===== src/rtl/if_fetch_unit_if.sv =====
// if_fetch_unit_if: instruction-memory read port between the fetch stage and imem
//
// Signals:
//   req    fetch -> imem  read request, held with addr until ack
//   addr   fetch -> imem  32-bit read address
//   ack    imem  -> fetch read data valid this cycle (may coincide with req rising)
//   rdata  imem  -> fetch 32-bit read data, meaningful only while ack=1
// Modports: master = fetch unit, slave = instruction memory.
interface if_fetch_unit_if;
    logic        req;
    logic [31:0] addr;
    logic        ack;
    logic [31:0] rdata;
    modport master (output req, output addr, input ack, input rdata);
    modport slave  (input req, input addr, output ack, output rdata);
endinterface


===== src/rtl/if_fetch_unit.sv =====
// if_fetch_unit: MIPS IF stage, owns fetch PC, one outstanding imem read, one-entry skid, redirect drain
//
// Parameters:
//   RESET_PC       first fetch address after reset
//   NOP            instruction word shown while valid_o=0
// Ports:
//   clk_i          clock, rising edge
//   rst_i          asynchronous active-low reset
//   hazard_i       IF/ID stall: output slot is not consumed this cycle
//   redirect_i     taken branch/jump, discards the sequential path
//   redirect_pc_i  redirect target
//   imem           instruction-memory read port (master side)
//   instruction_o  fetched word to IF/ID (NOP when invalid)
//   pc_add4_o      fetch address + 4 of instruction_o
//   valid_o        output slot holds a real instruction
module if_fetch_unit #(
    parameter logic [31:0] RESET_PC = 32'h0000_0000,
    parameter logic [31:0] NOP      = 32'h0000_0000
) (
    input  logic                  clk_i,
    input  logic                  rst_i,
    input  logic                  hazard_i,
    input  logic                  redirect_i,
    input  logic [31:0]           redirect_pc_i,
    if_fetch_unit_if.master       imem,
    output logic [31:0]           instruction_o,
    output logic [31:0]           pc_add4_o,
    output logic                  valid_o
);
    // FETCH: request outstanding; HOLD: skid full, no request; DRAIN: stale request after redirect
    typedef enum logic [1:0] {FETCH, HOLD, DRAIN} state_t;
    state_t      state_q, state_d;
    logic [31:0] req_addr_q, redir_pc_q, skid_instr_q, skid_pc4_q, instr_q, pc4_q;
    logic        valid_q;
    logic [31:0] req_pc4, req_addr_d;
    logic        slot_free, fetch_ack, drain_ack, redir_now, take_data, to_skid, bubble, unskid;
    assign req_pc4   = req_addr_q + 32'd4;
    assign slot_free = !valid_q || !hazard_i;
    assign fetch_ack = (state_q == FETCH) && imem.ack;
    assign drain_ack = (state_q == DRAIN) && imem.ack;
    // A redirect can retarget immediately only when no request is left in flight after this edge
    assign redir_now = redirect_i && ((state_q == HOLD) || fetch_ack || drain_ack);
    assign take_data = !redirect_i && fetch_ack && slot_free;
    assign to_skid   = !redirect_i && fetch_ack && !slot_free;
    assign bubble    = !redirect_i && (state_q == FETCH) && !imem.ack && slot_free;
    assign unskid    = !redirect_i && (state_q == HOLD) && !hazard_i;
    assign req_addr_d = redir_now                 ? redirect_pc_i :
                        (fetch_ack && !redirect_i) ? req_pc4 :
                        (drain_ack && !redirect_i) ? redir_pc_q : req_addr_q;
    always_ff @(posedge clk_i or negedge rst_i) begin
        if (!rst_i) state_q <= FETCH;
        else        state_q <= state_d;
    end
    always_comb begin
        state_d = state_q;
        case (state_q)
            FETCH:   state_d = redirect_i ? (imem.ack ? FETCH : DRAIN) : (to_skid ? HOLD : FETCH);
            HOLD:    state_d = (redirect_i || !hazard_i) ? FETCH : HOLD;
            DRAIN:   state_d = imem.ack ? FETCH : DRAIN;
            default: state_d = FETCH;
        endcase
    end
    // Request is gated by reset so it drops the moment reset asserts and rises on release
    always_comb begin
        imem.req  = rst_i && (state_q != HOLD);
        imem.addr = req_addr_q;
    end
    always_ff @(posedge clk_i or negedge rst_i) begin
        if (!rst_i) begin
            req_addr_q   <= RESET_PC;
            redir_pc_q   <= 32'd0;
            skid_instr_q <= 32'd0;
            skid_pc4_q   <= 32'd0;
            instr_q      <= NOP;
            pc4_q        <= 32'd0;
            valid_q      <= 1'b0;
        end else begin
            req_addr_q <= req_addr_d;
            if (redirect_i && !redir_now) redir_pc_q <= redirect_pc_i;
            if (to_skid) begin
                skid_instr_q <= imem.rdata;
                skid_pc4_q   <= req_pc4;
            end
            if (redirect_i || bubble) begin
                valid_q <= 1'b0;
                instr_q <= NOP;
            end else if (take_data) begin
                valid_q <= 1'b1;
                instr_q <= imem.rdata;
                pc4_q   <= req_pc4;
            end else if (unskid) begin
                valid_q <= 1'b1;
                instr_q <= skid_instr_q;
                pc4_q   <= skid_pc4_q;
            end
        end
    end
    assign instruction_o = instr_q;
    assign pc_add4_o     = pc4_q;
    assign valid_o       = valid_q;
endmodule


===== src/flat_wrapper.sv =====
// flat-port wrapper written by rule: the top's interface ports become plain ports
module if_fetch_unit_flat 
#(
    parameter logic [31:0] RESET_PC = 32'h0000_0000,
    parameter logic [31:0] NOP      = 32'h0000_0000
)
  (clk_i, rst_i, hazard_i, redirect_i, redirect_pc_i, instruction_o, pc_add4_o, valid_o, imem_req, imem_addr, imem_ack, imem_rdata);
  if_fetch_unit_if imem_i ();
  input  logic clk_i;
  input  logic rst_i;
  input  logic hazard_i;
  input  logic redirect_i;
  input  logic [31:0] redirect_pc_i;
  output logic [31:0] instruction_o;
  output logic [31:0] pc_add4_o;
  output logic valid_o;
  output wire logic [$bits(imem_i.req)-1:0] imem_req;
  output wire logic [$bits(imem_i.addr)-1:0] imem_addr;
  input wire logic [$bits(imem_i.ack)-1:0] imem_ack;
  input wire logic [$bits(imem_i.rdata)-1:0] imem_rdata;
  assign imem_req = imem_i.req;
  assign imem_addr = imem_i.addr;
  assign imem_i.ack = imem_ack;
  assign imem_i.rdata = imem_rdata;
  if_fetch_unit #(.RESET_PC(RESET_PC), .NOP(NOP)) u_core (.clk_i(clk_i), .rst_i(rst_i), .hazard_i(hazard_i), .redirect_i(redirect_i), .redirect_pc_i(redirect_pc_i), .imem(imem_i), .instruction_o(instruction_o), .pc_add4_o(pc_add4_o), .valid_o(valid_o));
endmodule

===== config.mk =====
export PLATFORM = asap7
export DESIGN_NAME = if_fetch_unit_flat
export DESIGN_NICKNAME = d
export VERILOG_FILES = /design/src/rtl/if_fetch_unit_if.sv /design/src/rtl/if_fetch_unit.sv /design/src/flat_wrapper.sv
export SDC_FILE = /design/constraint.sdc
export NUM_CORES = 1
export LEC_CHECK = 0
export BUFFER_PORTS_ARGS = -buffer_cell BUFx2_ASAP7_75t_R
export CAP_MARGIN = 25
export CORE_MARGIN = 0.5
export CORE_UTILIZATION = 58
export CORNER = WC
export CTS_CLUSTER_SIZE = 10
export DETAILED_ROUTE_END_ITERATION = 8
export PLACE_DENSITY_LB_ADDON = 0.25
export SLEW_MARGIN = 40
export SYNTH_ARGS = -nofsm -noshare
export SYNTH_HDL_FRONTEND = slang
export SYNTH_SLANG_ARGS = --single-unit

===== constraint.sdc =====
# times in ps, capacitances in fF
create_clock -name clk_i -period 570 [get_ports clk_i]
set_input_delay 28.5 -clock clk_i [delete_from_list [all_inputs] [get_ports clk_i]]
set_output_delay 28.5 -clock clk_i [all_outputs]
set_load 0.5 [all_outputs]

==> summary.md <==
| Metric | Value |
|---|---|
| Drt pass-1 iters | `4` |
| Tot Pwr | `0.928 mW` |
| Finish-stage setup viols | `0` |
| Max-cap violations | `0` |
| Setup_tns | `0 ps` |
| Post-synth cell types | `39` |
| Routed Antenna Nets | `0` |
| Final Hold Violating Endpoints | `0` |
| Register area | `73.9 µm²` |
| Post-Route WL | `3400 µm` |
| Tightest Pin Transition | `183 ps` |
| CTS Buffer Depth | `2` |
| CTS root buffer | `BUFx4` |
| First-pass GRT wire length | `5280 µm` |
| Largest net degree at the start of global routing | `67` |
| Worst EP required | `around 670 ps` |
| Final period util | `0.932` |
| Iter 0 DRT Violations | `363` |
| Site Rows | `58` |
| Layout cell share with drive strength beyond 1 | `0.406` |
| Setup WS post-layout | `~38 ps` |
| Main synth FF type | `DFFASRHQNx1` |
| GRT overflow | `0` |
| #FFs+latches synth | `195` |
| Post-synthesis sequential area ratio | `0.508` |
| Crit Path Class | `reg -> reg` |
| IO buf count | `~170` |
| DP Worst Slack | `between 50 and 60 ps` |
| Clock Pin Slew Worst Setup and Hold Paths | `29 ps` |
| Final Instance Area | `around 190 µm²` |
| Mean Syn Cell Area | `0.149 µm²` |
| Io pins | `167` |
| Cell Area, Placed | `around 170 µm²` |
| Mapped Area | `about 150 µm²` |
| Fin util | `0.777` |
| Most frequent cells in the layout | `BUFx2, DFFASRHQNx1, TIEHIx1` |
| DRC | `0` |
| CP max FO | `11` |
| Commonest non-fill, non-tap cell in the layout | `BUFx2` |
| Async S/R FF share, synth | `1.00` |
| Routed M4 length | `516 µm` |
| Hold Slack | `4.87 ps` |
| Fin crit period | `532 ps` |
| Gr usage total | `0.144` |
| Fillers | `approximately 1200` |
| Worst Hold Class | `in -> reg` |
| Hpwl dp | `about 2200 µm` |
| Vias/cell | `7.02` |
| Ys Warns | `1` |
| Core area | `247 µm²` |
| Clock latency on the worst-skew pair | `129 ps` |
| Run status | `finished clean` |
| Peak VDD IR | `roughly 0.0020 V` |
| Via count | `11800` |
| CP startpoint kind | `flop` |
| Initial core utilization | `0.589` |
| H-tree lvl count | `4` |
| P_leak | `1840 nW` |
| Mean routed wirelength per cell | `2.01 µm` |
| Crit. End Element | `flop` |
| Die ar. | `about 280 µm²` |
| Slew Viols, Final | `0` |
| Fin nets | `roughly 1600` |
| CP arrival | `628 ps` |
| Area of the multi-input gates | `58.7 µm²` |
| Pwr/cell area | `~4800 nW/µm²` |
| CTS tree | `done` |
| Layout area overhead | `31.9%` |
| Placed cell count | `1426` |
| Vias in the first global route | `10500` |
| DR WL M3 | `1690 µm` |
| Final Skew | `~10 ps` |
| Hold buffers post-CTS | `212` |
| RePlAce Congestion | `approximately 0.56` |
| Chip width | `roughly 17 µm` |
| Antenna Cells | `0` |
| Clock buffer count from CTS | `17` |
| Non-Filler Instances | `1689` |
| Die span in y | `16.8 µm` |
| Syn Inst Count | `977` |
| Routed M2 length | `1120 µm` |
| Max Freq | `1880 MHz` |
| Max_slew headroom | `0.429` |
| Top Metal Used | `M6` |
| Clk sink count | `195` |
| Unrepaired setup endpoints after global routing | `no` |
| Setup Buffers After CTS | `0` |
[kinds of logic (layout without fill, tap and decap cells)]
logic type	Yosys count	in the layout	synth area share
buffers and inverters	237	639	0.0881
other	1	195	0.000301
DFF	195	195	0.508
and+or+nand+nor	229	229	0.143
AOI/OAI and AO/OA	300	300	0.244
xor gates and xnor gates	15	15	0.0166
[state kept, by name, indices dropped and copies added (netlist names)]
signal / count
u_core.imem.addr: 32
u_core.instruction_o: 32
u_core.pc_add4_o: 32
u_core.redir_pc_q: 32
u_core.skid_instr_q: 32
u_core.skid_pc4_q: 32
u_core.state_q: 2
u_core.valid_o: 1
[per-layer routing]
layer / vias up / global-route usage
M7: - / 0
M6: 0 / 0
M5: 2 / 0.0252
M4: 98 / 0.0355
M3: 1084 / 0.288
M2: 6360 / 0.363
M1: 4305 / -
[cell usage after synthesis (4+ instances only)]
master | instances | area [µm²]
OR5x1 | 4 | 0.467
BUFx2 | 64 | 4.67
AND2x2 | 27 | 2.36
AO21x1 | 122 | 10.7
AOI22x1 | 15 | 2.19
OAI22x1 | 6 | 0.875
INVx1 | 165 | 7.22
AOI21x1 | 13 | 1.52
OR2x2 | 13 | 1.14
OA211x2 | 27 | 3.15
OA21x2 | 27 | 2.76
NAND2x1 | 47 | 4.11
OA22x2 | 13 | 1.90
XNOR2x2 | 14 | 2.25
AO32x1 | 6 | 0.700
OR3x1 | 23 | 2.01
AO221x1 | 15 | 2.19
OR4x1 | 9 | 0.919
AND3x1 | 47 | 4.11
NOR2x1 | 48 | 4.20
DFFASRHQNx1 | 195 | 73.9
OAI21x1 | 11 | 1.28
AO222x2 | 32 | 5.60
AO31x2 | 4 | 0.933
[final cells by class]
cell class                 count  area share
inverter                     165      0.0376
clock buffer                  20      0.0207
sequential                   195       0.385
clock inverter                11      0.0111
tie                          195      0.0444
timing repair buffer         443       0.178
tap                          116      0.0176
multi-input combinational    544       0.306
[power by group]
group	switching [mW]	leakage, nW	internal (mW)	total, mW
logic	0.129	1280	0.150	0.281
clock network	0.126	105	0.126	0.252
registers	0.0418	453	0.353	0.396
total	0.297	1840	0.629	0.928
[worst paths after layout]
| check | startpoint | to | slack (ps) | cells past startpoint |
|---|---|---|---|---|
| min in group asynchronous | rst_i | u_core.instruction_o[4] | 26 | 6 |
| setup / recovery | u_core.imem.addr[8] | u_core.imem.addr[24] | 38 | 6 |
| setup reg to reg | u_core.imem.addr[8] | u_core.imem.addr[24] | 38 | 6 |
| max in group asynchronous | rst_i | u_core.pc_add4_o[15] | 378 | 8 |
| hold / removal | imem_rdata[31] | u_core.skid_instr_q[31] | 5 | 5 |
| hold reg to reg | u_core.skid_pc4_q[3] | u_core.skid_pc4_q[3] | 83 | 1 |
[worst max-delay path: stages, from the launching register on]
cell and delay (ps):
DFFASRHQNx1 102, OR4x2 92, OR4x1 117, BUFx2 65, OR3x1 54, AOI211x1 27, OA22x2 37
(Power assumes the default switching activity.)
